File: src/rtl/stage_seq_if.sv
// Stage sequencer bus: per-stage wait and halt requests in, stage enables,
// retire/halt status and performance counters out.
interface stage_seq_if #(
  parameter int N_STAGES = 5
);
  localparam int SW = $clog2(N_STAGES);

  logic [N_STAGES-1:0] stage_wait;
  logic                halt;
  logic [N_STAGES-1:0] en;
  logic [SW-1:0]       stage;
  logic                retire;
  logic                halted;
  logic [31:0]         retire_cnt;
  logic [31:0]         wait_cnt;

  modport master (
    input  stage_wait, halt,
    output en, stage, retire, halted, retire_cnt, wait_cnt
  );

  modport slave (
    output stage_wait, halt,
    input  en, stage, retire, halted, retire_cnt, wait_cnt
  );
endinterface

File: src/rtl/stage_seq.sv
// Multi-cycle stage sequencer: one stage enable at a time, per-stage minimum dwell,
// wait extension and halt at instruction boundaries. Perf counters under STAGE_SEQ_PERF_EN.
//
// state      | meaning
// -----------+-------------------------------------------------------------
// ST_IDLE    | out of reset; starts RUN(0) or parks in HALTED next edge
// ST_RUN     | stage stage_q active, count = cycles already spent in it
// ST_HALTED  | parked between instructions until halt drops
module stage_seq #(
  parameter int                        N_STAGES = 5,
  parameter int                        CNT_W    = 4,
  parameter logic [N_STAGES*CNT_W-1:0] CYC      = {N_STAGES{4'd1}}
) (
  input  logic         i_clk,
  input  logic         i_reset_n,
  stage_seq_if.master  bus
);
  localparam int SW = $clog2(N_STAGES);

  typedef enum logic [1:0] {
    ST_IDLE   = 2'd0,
    ST_RUN    = 2'd1,
    ST_HALTED = 2'd2
  } state_t;

  state_t            state;
  logic [SW-1:0]     stage_q;
  logic [CNT_W-1:0]  count;

  logic              stage_ok;
  logic              last_stage;
  logic [CNT_W-1:0]  cyc_cur;
  logic [CNT_W-1:0]  min_cyc;
  logic              wait_cur;
  logic [CNT_W:0]    count_inc;
  logic              reached;
  logic              done;
  logic              in_run;
  logic [N_STAGES-1:0] en_dec;

  // Per-stage lookups via a loop so out-of-range indices never read past the vectors.
  always_comb begin
    cyc_cur  = '0;
    wait_cur = 1'b0;
    en_dec   = '0;
    stage_ok = 1'b0;
    for (int i = 0; i < N_STAGES; i++) begin
      if (32'(stage_q) == i) begin
        cyc_cur   = CYC[i*CNT_W +: CNT_W];
        wait_cur  = bus.stage_wait[i];
        en_dec[i] = 1'b1;
        stage_ok  = 1'b1;
      end
    end
  end

  assign min_cyc    = (cyc_cur == '0) ? CNT_W'(1) : cyc_cur;
  assign count_inc  = {1'b0, count} + (CNT_W+1)'(1);
  assign reached    = count_inc >= {1'b0, min_cyc};
  assign done       = reached && !wait_cur;
  assign last_stage = (32'(stage_q) == N_STAGES - 1);
  assign in_run     = (state == ST_RUN) && stage_ok;

  assign bus.en     = in_run ? en_dec : '0;
  assign bus.stage  = in_run ? stage_q : '0;
  assign bus.retire = in_run && last_stage && done;
  assign bus.halted = (state == ST_HALTED);

  always_ff @(posedge i_clk) begin
    if (!i_reset_n) begin
      state   <= ST_IDLE;
      stage_q <= '0;
      count   <= '0;
    end else begin
      case (state)
        ST_IDLE: begin
          state   <= bus.halt ? ST_HALTED : ST_RUN;
          stage_q <= '0;
          count   <= '0;
        end
        ST_RUN: begin
          if (!stage_ok) begin
            stage_q <= '0;
            count   <= '0;
          end else if (done) begin
            count <= '0;
            if (last_stage) begin
              stage_q <= '0;
              if (bus.halt) state <= ST_HALTED;
            end else begin
              stage_q <= stage_q + 1'b1;
            end
          end else if (count != '1) begin
            count <= count + 1'b1;
          end
        end
        ST_HALTED: begin
          if (!bus.halt) begin
            state   <= ST_RUN;
            stage_q <= '0;
            count   <= '0;
          end
        end
        default: begin
          state   <= ST_IDLE;
          stage_q <= '0;
          count   <= '0;
        end
      endcase
    end
  end

`ifdef STAGE_SEQ_PERF_EN
  logic [31:0] retire_cnt_q;
  logic [31:0] wait_cnt_q;

  // Wait cycles count only once the minimum dwell has elapsed.
  always_ff @(posedge i_clk) begin
    if (!i_reset_n) begin
      retire_cnt_q <= '0;
      wait_cnt_q   <= '0;
    end else begin
      if (bus.retire) retire_cnt_q <= retire_cnt_q + 32'd1;
      if (in_run && reached && wait_cur) wait_cnt_q <= wait_cnt_q + 32'd1;
    end
  end

  assign bus.retire_cnt = retire_cnt_q;
  assign bus.wait_cnt   = wait_cnt_q;
`else
  assign bus.retire_cnt = '0;
  assign bus.wait_cnt   = '0;
`endif
endmodule
File: src/flat_wrapper.sv
// flat-port wrapper written by rule: the top's interface ports become plain ports
module stage_seq_flat 
#(
  parameter int                        N_STAGES = 5,
  parameter int                        CNT_W    = 4,
  parameter logic [N_STAGES*CNT_W-1:0] CYC      = {N_STAGES{4'd1}}
)
  (i_clk, i_reset_n, bus_stage_wait, bus_halt, bus_en, bus_stage, bus_retire, bus_halted, bus_retire_cnt, bus_wait_cnt);
  stage_seq_if #(.N_STAGES(N_STAGES)) bus_i ();
  input  logic i_clk;
  input  logic i_reset_n;
  input wire logic [$bits(bus_i.stage_wait)-1:0] bus_stage_wait;
  input wire logic [$bits(bus_i.halt)-1:0] bus_halt;
  output wire logic [$bits(bus_i.en)-1:0] bus_en;
  output wire logic [$bits(bus_i.stage)-1:0] bus_stage;
  output wire logic [$bits(bus_i.retire)-1:0] bus_retire;
  output wire logic [$bits(bus_i.halted)-1:0] bus_halted;
  output wire logic [$bits(bus_i.retire_cnt)-1:0] bus_retire_cnt;
  output wire logic [$bits(bus_i.wait_cnt)-1:0] bus_wait_cnt;
  assign bus_i.stage_wait = bus_stage_wait;
  assign bus_i.halt = bus_halt;
  assign bus_en = bus_i.en;
  assign bus_stage = bus_i.stage;
  assign bus_retire = bus_i.retire;
  assign bus_halted = bus_i.halted;
  assign bus_retire_cnt = bus_i.retire_cnt;
  assign bus_wait_cnt = bus_i.wait_cnt;
  stage_seq #(.N_STAGES(N_STAGES), .CNT_W(CNT_W), .CYC(CYC)) u_core (.i_clk(i_clk), .i_reset_n(i_reset_n), .bus(bus_i));
endmodule
File: config.mk
export PLATFORM = ihp-sg13g2
export DESIGN_NAME = stage_seq_flat
export DESIGN_NICKNAME = d
export VERILOG_FILES = /design/src/rtl/stage_seq_if.sv /design/src/rtl/stage_seq.sv /design/src/flat_wrapper.sv
export SDC_FILE = /design/constraint.sdc
export NUM_CORES = 1
export LEC_CHECK = 0
export BUFFER_PORTS_ARGS = -buffer_cell sg13g2_buf_1
export CORE_AREA = 18 18 81 84
export DETAILED_ROUTE_END_ITERATION = 10
export DIE_AREA = 0 0 99 102
export PLACE_DENSITY_LB_ADDON = 0.05
export SETUP_SLACK_MARGIN = 0.02
export SKIP_CTS_REPAIR_TIMING = 1
export SLEW_MARGIN = 5
export SYNTH_ARGS = -nofsm -noshare
export SYNTH_HDL_FRONTEND = slang
export SYNTH_SLANG_ARGS = --single-unit
File: constraint.sdc
create_clock -name i_clk -period 1.15 [get_ports i_clk]
set_clock_uncertainty 0.2 [all_clocks]
set_input_delay 0.23 -clock i_clk [delete_from_list [all_inputs] [get_ports i_clk]]
set_output_delay 0.23 -clock i_clk [all_outputs]
set_load 0.01 [all_outputs]
# Yosys cells after proc, flatten, opt, wreduce, memory -nomap -nowiden

Cells that the tools add are included.
Widths: inputs -> output; s select.

Register bits after elaboration: 9
Output and inout port bits: 74

Add/sub/neg operators: 3
Order comparisons: 1
Equal/unequal tests: 14
Multiplexer cells: 39
Reduce and logical (&&, ||, !) cells: 11

Operators by type and width:

| kind                | count |
|---|---|
| $mux 1              | 20 |
| $mux 4              | 4 |
| $mux 3              | 5 |
| $mux 2              | 6 |
| $ne 4x4->1 const B  | 2 |
| $pmux 4 s2          | 1 |
| $eq 3x2->1 const B  | 2 |
| $ne 2x1->1 const B  | 3 |
| $pmux 2 s3          | 1 |
| $pmux 3 s2          | 1 |
| $add 4x1->5 const B | 1 |
| $ge 5x4->1          | 1 |
| $mux 5              | 1 |
| $reduce_and 5->1    | 1 |
| $add 4x1->4 const B | 1 |
| $logic_and 1x1->1   | 4 |
| $logic_not 4->1     | 1 |
| $ne 2x2->1 const B  | 2 |
| $reduce_and 2->1    | 2 |
| $add 3x1->3 const B | 1 |
| $eq 3x1->1 const B  | 1 |
| $eq 3x3->1 const B  | 1 |
| $logic_not 3->1     | 1 |
| $ne 3x3->1 const B  | 1 |
| 4 further kinds     | 4 |

# Logic depth before layout (Yosys ltp)

Gate-level depths: netlist of the first run.

Depth after elaboration: 13
Depth in mapped cells: 6

# Worst setup path after synthesis of the first run

OpenSTA, ideal clock, no wires.

Kind: reg-to-reg
From: reg u_core.stage_q[2]
To: reg u_core.stage_q[2]
Data arrival time: 0.905 ns
Data required time: 0.828 ns
Slack: -0.076 ns
Cell stages (with the launch flop): 5
Cells stage by stage: dfrbpq_1 > mux2_1 > a21o_1 > a221oi_1 > mux2_1

Longest elaborated chain between the ends: 12

Ends and longest elaborated chain:

| element                    | line            | text |
|---|---|---|
| start: declaration         | stage_seq.sv:27 | `logic [SW-1:0] stage_q;` |
| start signal: assignment   | stage_seq.sv:91 | `stage_q <= stage_q + 1'b1;` |
| $logic_not 3->1            | stage_seq.sv:48 | `if (32'(stage_q) == i) begin` |
| $mux 1 (5 in a row)        | stage_seq.sv:48 |  |
| $logic_not 4->1            | stage_seq.sv:57 | `assign min_cyc = (cyc_cur == '0) ? CNT_W'(1) : cyc_cur;` |
| $mux 1                     | stage_seq.sv:57 |  |
| $ge 5x4->1                 | stage_seq.sv:59 | `assign reached = count_inc >= {1'b0, min_cyc};` |
| $logic_and 1x1->1          | stage_seq.sv:60 | `assign done = reached && !wait_cur;` |
| $ne 3x3->1 (no line)       | -               |  |
| $reduce_and 2->1 (no line) | -               |  |

Several ways; a longest one is shown, not always the timed one. The select of a mux whose other input is x is not followed.
A chain may end at the register's enable or synchronous reset.

# Final worst setup path of the first run

From: reg u_core.stage_q[2]
To: out bus_en[3]

Longest elaborated chain between the ends: 8

Ends and longest elaborated chain:

| element             | line               | text |
|---|---|---|
| $logic_not 3->1     | stage_seq.sv:48    |  |
| $mux 1 (5 in a row) | stage_seq.sv:48    |  |
| $logic_and 1x1->1   | stage_seq.sv:62    | `assign in_run = (state == ST_RUN) && stage_ok;` |
| $mux 5 *            | stage_seq.sv:64    | `assign bus.en = in_run ? en_dec : '0;` |
| end: declaration    | flat_wrapper.sv:14 | `output wire logic [$bits(bus_i.en)-1:0] bus_en;` |

Every way passes the cells marked *; elsewhere a longest branch is shown, timed or not.

==> impl_results.md, run 1 <==
- Status: finished with violations
- Violated checks: negative setup slack
- Largest net degree at the start of global routing: 8
- Metal3 WL: ~1.6 mm
- R2R Path Start: u_core.stage_q[2]
- Critical Path RT: 720 ps
- RePlAce Congestion: between 0.5 and 0.6
- Detailed placement HPWL: about 3 mm
- Max-fanout violation count: 0
- WS Path Type: reg -> out
- Root Driver: buf_2
- Worst vdd ir: 4.01 mV
- Highest metal used: Metal4
- Most common cell in the synthesized netlist: buf_1
- N_diodes: 0
- Post-synthesis sequential area ratio: 0.200
- NumNets Final: ~180
- Hold/Removal Path Class: in -> reg
- DP Worst Slack: -101 ps
- Worst rel slew slack: 0.916
- First-pass GRT wire length: between 4 and 5 mm
- Drt wl/cell: 21.4 um
- Routed wire length: 3.71 mm
- TritonCTS sink count: 5
- Area occupied by multi-input gates: approximately 510 um2
- Critical Path AT: 850 ps
- Share of layout cells above drive strength 1: 0.231
- Worst setup margin: -133 ps
- Gate Count Post-Synth: between 100 and 150
- GRT Total Usage: 0.0447
- Top cells by count, synth: buf_1, and2_1, dfrbpq_1, nor2b_1, o21ai_1
- Synth area leaders: buf_1, dfrbpq_1, and2_1, nor2b_1, o21ai_1
- Leak pwr: 0.143 uW
- Vias in the first global route: 670
- Clk buf depth: 2
- Syn Area/Cell: between 10 and 15 um2
- Worst Tran Pin Value: about 210 ps
- Cell Pwr Density: 286 nW/um2
- Hold Startpoint: i_reset_n
- Die width: roughly 99 um
- Syn Std Cell Area: 1230 um2
- Finished Core Util: 0.439
- Core area: between 4000 and 5000 um2
- I/O Pins: 82
- RSZ-0062 raised after global routing: yes
- DR DRC count: 0
- Well Taps: 0
- Endpoint class of the critical path: output pin
- Die height: 102 um
- Initial Util: 0.306
- CTS buffer count: 3
- Distinct cells, synth: 24
- Crit path from: u_core.stage_q[2]
- WL Metal2: approximately 2.0 mm
- Final ANT Viol Nets: 0
- Congestion Overflow GR: 0
- DIE AREA: approximately 10000 um2
- Layout area overhead: 43.6%
- FILL cells: around 280
- Initial DRC Count: between 40 and 50
- Number of max-cap violations: 0
- DRT Pass-1 Iters: 4
- Register bit count reported by yosys: 5
- Worst-Skew Late Latency: 150 ps
- Setup TNS: -992 ps
- F_max: 0.779 GHz
- Final Hold Fails: 0
- Seq. cell area: 254 um2
- Period minus WS final: between 1000 and 1500 ps
- Largest area contributor in the netlist: buf_1
- Startpoint types: flop
- Tcrit/Tclk final: 1.12
- Synth warn: 1
- CTS tree: done
- Count of final setup violators: 12
- Via count: roughly 650
- Max FO, Critical Path: 6
- WL Metal4: a little under 60 um
- Cell row count: 17
- Top FF cell, synth: dfrbpq_1
- Worst-path clk slew: 30 ps
- Antenna violations before repair: 0
- Via density per instance: roughly 3.8
- Slew Viols, Final: 0
- H-tree depth: 1
- I/O Buffers: 17
- Top cell type's share of synthesized area: 0.385
[worst paths after layout]
check                                    endpoint  slack, ps  depth (start not counted)
worst min register to register    u_core.state[0]        260                          2
worst max-delay path                    bus_en[3]       -130                          4
worst max register to register  u_core.stage_q[2]       -110                          4
worst min-delay path              u_core.state[0]        120                          3
[metal layers]
layer | global-route usage | up-vias
Metal1 | - | 365
Metal2 | 0.107 | 274
Metal3 | 0.0751 | 15
Metal4 | 0 | 0
Metal5 | 0 | -
[cells in the final DEF, fill, tap and decap left out, types with 2 or more instances in the layout]
cell type and n:
nor2b_2 2, mux2_1 2, buf_8 5, nor3_2 2
and2_1 7, a221oi_1 3, a21o_1 3, tiehi 5
buf_1 30, nor2_2 6, nor2b_1 3, tielo 64
o21ai_1 5, dfrbpq_2 5, nand2_2 2, a21oi_1 3
inv_1 3, buf_2 16
[critical path, cell delays in order, from the launching register on]
cell and delay [ps]:
dfrbpq_2 220, nor2_2 90, and3_2 190, and2_1 120
buf_2 90
[where the power goes]
part	total, uW	internal, uW	switching (uW)
combinational	149	51.8	97.1
clock	103	53.8	48.8
sequential	253	246	6.70
[cell type report]
type / count / share of cell area
sequential: 5 / 0.144
clock buffer: 3 / 0.0154
timing repair buffer: 48 / 0.257
tie: 69 / 0.284
inverter: 2 / 0.00618
multi-input combinational: 45 / 0.289
clock inverter: 1 / 0.00309
[metrics by stage]
step           area, um2  total power (uW)  hold WS, ps  cells
2_1_floorplan       1720               372         88.1    188
3_3_place_gp        1490               367          211    158
3_5_place_dp        1490               365          187    158
4_1_cts             1520               469          112    162
5_1_grt             1760               535          134    173
6_report            1760               504          117    173
[registers in the layout (all words and copies together), names as in the netlist]
signal / flops
u_core.stage_q: 3
u_core.state: 2
[cell families after synthesis]
logic type	count (synthesis)	synth area share
simple gates	27	0.204
other cells	2	0.0118
mux	2	0.0296
flops	5	0.200
compound gates	16	0.142
buf+inv	69	0.413
No activity file was read; power rests on OpenSTA's default activity.
==> run 2: changes to the inputs <==
--- a/config.mk
+++ b/config.mk
@@ -9,6 +9,7 @@
 export CORE_AREA = 18 18 81 84
 export DETAILED_ROUTE_END_ITERATION = 10
 export DIE_AREA = 0 0 99 102
+export MAX_ROUTING_LAYER = Metal4
 export PLACE_DENSITY_LB_ADDON = 0.05
 export SETUP_SLACK_MARGIN = 0.02
 export SKIP_CTS_REPAIR_TIMING = 1
==> impl_results.md, run 2 (synthesis results as in run 1) <==
- Number of max-cap violations: 0 (unchanged)
- H-tree depth: 1 (unchanged)
- Root Driver: buf_2
- FILL cells: 281 (unchanged)
- Most frequent cells in the layout: tielo, buf_1, buf_2
- CP cell instances: nor2_2, and3_2, nor2b_2, buf_2
- Most flop-heavy register: u_core.stage_q
- DR DRC count: 0 (unchanged)
- R2R cell count: 4 (unchanged)
- WL Metal2: 2.04 mm (+0.20%)
- Initial DRC Count: 26 (-40%)
- Worst hold slack: 115 ps (-1.94 ps)
- Clk buf depth: 2 (unchanged)
- Worst vdd ir: 4.01 mV (about the same)
- Critical Path AT: 860 ps (about the same)
- Worst Tran Pin Value: 203 ps (-8.37 ps)
- Congestion Overflow GR: 0 (unchanged)
- Final Hold Fails: 0 (unchanged)
- Via density per instance: 3.76 (-0.46%)
- Die width: 99 um (unchanged)
- NumNets Final: 182 (unchanged)
- DRT Pass-1 Iters: 4 (unchanged)
- RePlAce Congestion: 0.657 (+25%)
- Slew Viols, Final: 0 (unchanged)
- Slowest stage delay, CP: 220 ps (about the same)
- Endpoint class of the critical path: output pin
- Post-DP Area: 1490 um2 (unchanged)
- Cell row count: 17 (unchanged)
- Finished Core Util: 0.439 (unchanged)
- Max FO, Critical Path: 6 (unchanged)
- Max reg flops: 3 (unchanged)
- Antenna violations before repair: 0 (unchanged)
- Worst path bufs/invs: 1 (unchanged)
- WS Path Type: reg -> out
- Largest net degree at the start of global routing: 8 (unchanged)
- DIE AREA: 10100 um2 (unchanged)
- Tcrit/Tclk final: 1.12 (+0.00185)
- Vias in the first global route: 676 (+0.90%)
- CP max-delay cell: dfrbpq_2
- WP depth: 4 (unchanged)
- Top delay family on crit path: simple AND/OR/NAND/NOR gates
- Worst-path clk slew: 30 ps (about the same)
- Final ANT Viol Nets: 0 (unchanged)
- Layout area overhead: 43.6% (unchanged)
- F_max: 0.778 GHz (-0.17%)
- Via count: 651 (-0.46%)
- Critical Path RT: 720 ps (about the same)
- Die height: 102 um (unchanged)
- RSZ-0062 raised after global routing: yes
- Worst rel slew slack: 0.919 (+0.00334)
- Hold/Removal Path Class: in -> reg
- Period minus WS final: 1290 ps (+2.13 ps)
- Hold Crit Depth: 3 (unchanged)
- CTS buffer count: 3 (unchanged)
- First-pass GRT wire length: 4.75 mm (unchanged)
- Violated checks: negative setup slack
- Max-fanout violation count: 0 (unchanged)
- GRT Total Usage: 0.0618 (+0.0170)
- WL Metal4: 50 um (-15%)
- Routed wire length: 3.70 mm (-0.13%)
- Count of final setup violators: 12 (unchanged)
- Leak pwr: 0.143 uW (unchanged)
- I/O Buffers: 17 (unchanged)
- Commonest non-fill, non-tap cell in the layout: tielo
- Regs by FF count: u_core.stage_q x3, u_core.state x2
- Metal3 WL: 1.61 mm (unchanged)
- Post-route cell area: 1760 um2 (unchanged)
- Worst setup margin: -136 ps (-2.13 ps)
- Cell Pwr Density: 286 nW/um2 (about the same)
- Share of layout cells above drive strength 1: 0.231 (unchanged)
- TritonCTS sink count: 5 (unchanged)
- Worst-Skew Late Latency: 150 ps (about the same)
- Drt wl/cell: 21.4 um (-0.13%)
- Initial Util: 0.306 (unchanged)
- CTS tree: done
- Core area: 4010 um2 (unchanged)
- Status: finished with violations
- Startpoint types: flop
- Well Taps: 0 (unchanged)
- Detailed placement HPWL: 3.05 mm (unchanged)
- I/O Pins: 82 (unchanged)
- N_diodes: 0 (unchanged)
run 2: where the power goes:
part | switching [uW] | internal, uW
clock | 49.0 | 53.8
sequential | 6.69 | 246
combinational | 96.7 | 51.8
run 2: stage by stage:
stage	setup TNS, ps	setup slack [ps]	instances	total power [uW]
6_report	-1000	-136	173	504
5_1_grt	-1820	-189	173	535
4_1_cts	-1480	-199	162	469
3_5_place_dp	-235	-101	158	365
3_3_place_gp	-191	-72.6	158	367
2_1_floorplan	-19.7	-19.7	188	372
run 2: layout make-up:
| cell class | count | area [um2] | area share |
|---|---|---|---|
| tie cells | 69 | 501 | 0.284 |
| flip-flops and latches | 5 | 254 | 0.144 |
| inverters | 2 | 10.9 | 0.00618 |
| repair buffers | 48 | 454 | 0.257 |
| multi-input cells | 45 | 510 | 0.289 |
| clock inverters | 1 | 5.44 | 0.00309 |
| clock buffers | 3 | 27.2 | 0.0154 |
run 2: final timing paths:
kind	start	end	slack, ps
worst max register to register	u_core.stage_q[2]	u_core.stage_q[2]	-110
worst min register to register	u_core.state[0]	u_core.state[0]	260
worst max-delay path	u_core.stage_q[2]	bus_en[1]	-140
worst min-delay path	i_reset_n	u_core.state[0]	120
run 2: per-layer routing:
layer | track usage | share of wire | up-vias
Metal3 | 0.0751 | 0.43 | 13
Metal5 | - | 0 | -
Metal2 | 0.107 | 0.55 | 273
Metal4 | 0 | 0.014 | 0
Metal1 | - | - | 365
run 2: worst min-delay path, delay by kind of cell:
family	cells	cell delay (ps)
compound gates	1	40
buf+inv	2	160
==> run 3: changes to the inputs <==
--- a/config.mk
+++ b/config.mk
@@ -5,13 +5,12 @@
 export SDC_FILE = /design/constraint.sdc
 export NUM_CORES = 1
 export LEC_CHECK = 0
-export BUFFER_PORTS_ARGS = -buffer_cell sg13g2_buf_1
+export BUFFER_PORTS_ARGS = -buffer_cell sg13g2_buf_2
 export CORE_AREA = 18 18 81 84
 export DETAILED_ROUTE_END_ITERATION = 10
 export DIE_AREA = 0 0 99 102
 export MAX_ROUTING_LAYER = Metal4
 export PLACE_DENSITY_LB_ADDON = 0.05
-export SETUP_SLACK_MARGIN = 0.02
 export SKIP_CTS_REPAIR_TIMING = 1
 export SLEW_MARGIN = 5
 export SYNTH_ARGS = -nofsm -noshare
==> impl_results.md, run 3 (synthesis results as in run 1) <==
- Tcrit/Tclk final: 1.09 (-0.0284)
- RePlAce Congestion: 0.653 (-0.49%)
- Worst-path clk slew: 40 ps (about the same)
- First-pass GRT wire length: 4.99 mm (+5.0%)
- Worst Tran Pin Value: 194 ps (-9.82 ps)
- Initial DRC Count: 48 (+85%)
- Max reg flops: 3 (unchanged)
- WS Path Type: reg -> out
- I/O Buffers: 17 (unchanged)
- Period minus WS final: 1250 ps (-32.6 ps)
- Hold/Removal Path Class: in -> reg
- Final ANT Viol Nets: 0 (unchanged)
- Sw frac: 0.305 (+0.00249)
- Via density per instance: 3.63 (-3.5%)
- Endpoint class of the critical path: output pin
- Vias in the first global route: 686 (+1.5%)
- RSZ-0062 raised after global routing: yes
- Pint: 347 uW (-1.2%)
- Worst rel slew slack: 0.923 (+0.00392)
- Root Driver: buf_2
- P_sw: 152 uW (about the same)
- Share of layout cells above drive strength 1: 0.264 (+0.0332)
- Finished Core Util: 0.424 (-0.0154)
- Critical Path RT: 720 ps (about the same)
- Worst setup margin: -103 ps (+32.6 ps)
- Cell row count: 17 (unchanged)
- Most frequent cells in the layout: tielo, buf_2, buf_1
- Placed Cells: 158 (unchanged)
- Congestion Overflow GR: 0 (unchanged)
- Reg power frac: 0.504 (+0.003)
- Slew Viols, Final: 0 (unchanged)
- Regs by FF count: u_core.stage_q x3, u_core.state x2
- H-tree depth: 1 (unchanged)
- TritonCTS sink count: 5 (unchanged)
- Most flop-heavy register: u_core.stage_q
- Worst vdd ir: 3.69 mV (-8.1%)
- F_max: 0.798 GHz (+2.6%)
- Final Hold Fails: 0 (unchanged)
- Die height: 102 um (unchanged)
- Max-fanout violation count: 0 (unchanged)
- Antenna violations before repair: 0 (unchanged)
- Violated checks: negative setup slack
- Routed wire length: 3.51 mm (-5.1%)
- Max FO, Critical Path: 6 (unchanged)
- Die width: 99 um (unchanged)
- Logic gate share of total power: 0.285 (-0.009)
- Well Taps: 0 (unchanged)
- CTS tree: done
- Cell Pwr Density: 294 nW/um2 (+2.8%)
- I/O Pins: 82 (unchanged)
- Drt wl/cell: 20.2 um (-5.7%)
- Leak pwr: 0.147 uW (+2.4%)
- Setup TNS: -791 ps (+211 ps)
- GRT Total Usage: 0.0651 (+0.00331)
- Commonest non-fill, non-tap cell in the layout: tielo
- Status: finished with violations
- Final std cells w/o fill: 174 (+0.58%)
- Critical Path AT: 820 ps (-40 ps)
- Largest net degree at the start of global routing: 8 (unchanged)
- N_diodes: 0 (unchanged)
- DIE AREA: 10100 um2 (unchanged)
- Power share of the clock group: 0.212 (+0.008)
- Worst-Skew Late Latency: 150 ps (about the same)
- Startpoint types: flop
- Clk buf depth: 2 (unchanged)
- Core area: 4010 um2 (unchanged)
- Count of final setup violators: 13 (+1)
- DRT Pass-1 Iters: 2 (-2)
- Detailed placement HPWL: 3.07 mm (+0.66%)
- DR DRC count: 0 (unchanged)
- Initial Util: 0.306 (unchanged)
- Via count: 632 (-2.9%)
- Number of max-cap violations: 0 (unchanged)
- Layout area overhead: 38.6%
- FILL cells: 277 (-1.4%)
- CTS buffer count: 3 (unchanged)
- NumNets Final: 183 (+0.55%)
-- run 3: cell count changes in the layout (fill, tap and decap cells not counted), sizes merged --
| cell | before | now |
|---|---|---|
| buf | 51 | 52 |
-- run 3: layout make-up --
type                    count  area (um2)  area share
multi-input cells          45         499       0.293
clock inverters             1        5.44     0.00320
inverters                   2        10.9     0.00640
flip-flops and latches      5         254       0.149
tie cells                  69         501       0.295
clock buffers               3        27.2      0.0160
repair buffers             49         403       0.237
-- run 3: through the flow --
step / setup slack, ps / hold WS, ps / power (uW) / cell area (um2)
after global routing: -164 / 66.5 / 536 / 1700
after global placement: -66.9 / 197 / 370 / 1520
final: -103 / 53.8 / 500 / 1700
after CTS: -187 / 51.5 / 477 / 1550
after detailed placement: -99.8 / 187 / 369 / 1520
after floorplan: -19.7 / 88.1 / 372 / 1720
-- run 3: power groups by stage --
stage               Sequential, uW  Combinational [uW]  Clock, uW
finish                         252                 142        106
global route                   253                 163        121
floorplan                      253                 119          0
global placement               254                 116          0
detailed placement             253                 116          0
CTS                            250                 116        111
-- run 3: per-layer routing --
metal   up-vias  track usage  wire length (um)
Metal1      367            -                 -
Metal2      261        0.115              1910
Metal3        4       0.0773              1580
Metal5        -            -                 0
Metal4        0            0                14
-- run 3: final timing paths --
kind | from | endpoint | slack [ps] | cells past startpoint
hold / removal | bus_halt | u_core.state[0] | 50 | 2
setup / recovery | u_core.stage_q[2] | bus_en[2] | -100 | 6
hold reg to reg | u_core.state[1] | u_core.state[0] | 210 | 2
setup reg to reg | u_core.stage_q[2] | u_core.stage_q[2] | -90 | 4
-- run 3: critical path, stage by stage, from the launching register on --
cell	delay, ps
dfrbpq_2	210
nor2_2	80
buf_2	90
nand2_2	60
nor2_2	60
and2_1	90
buf_2	80
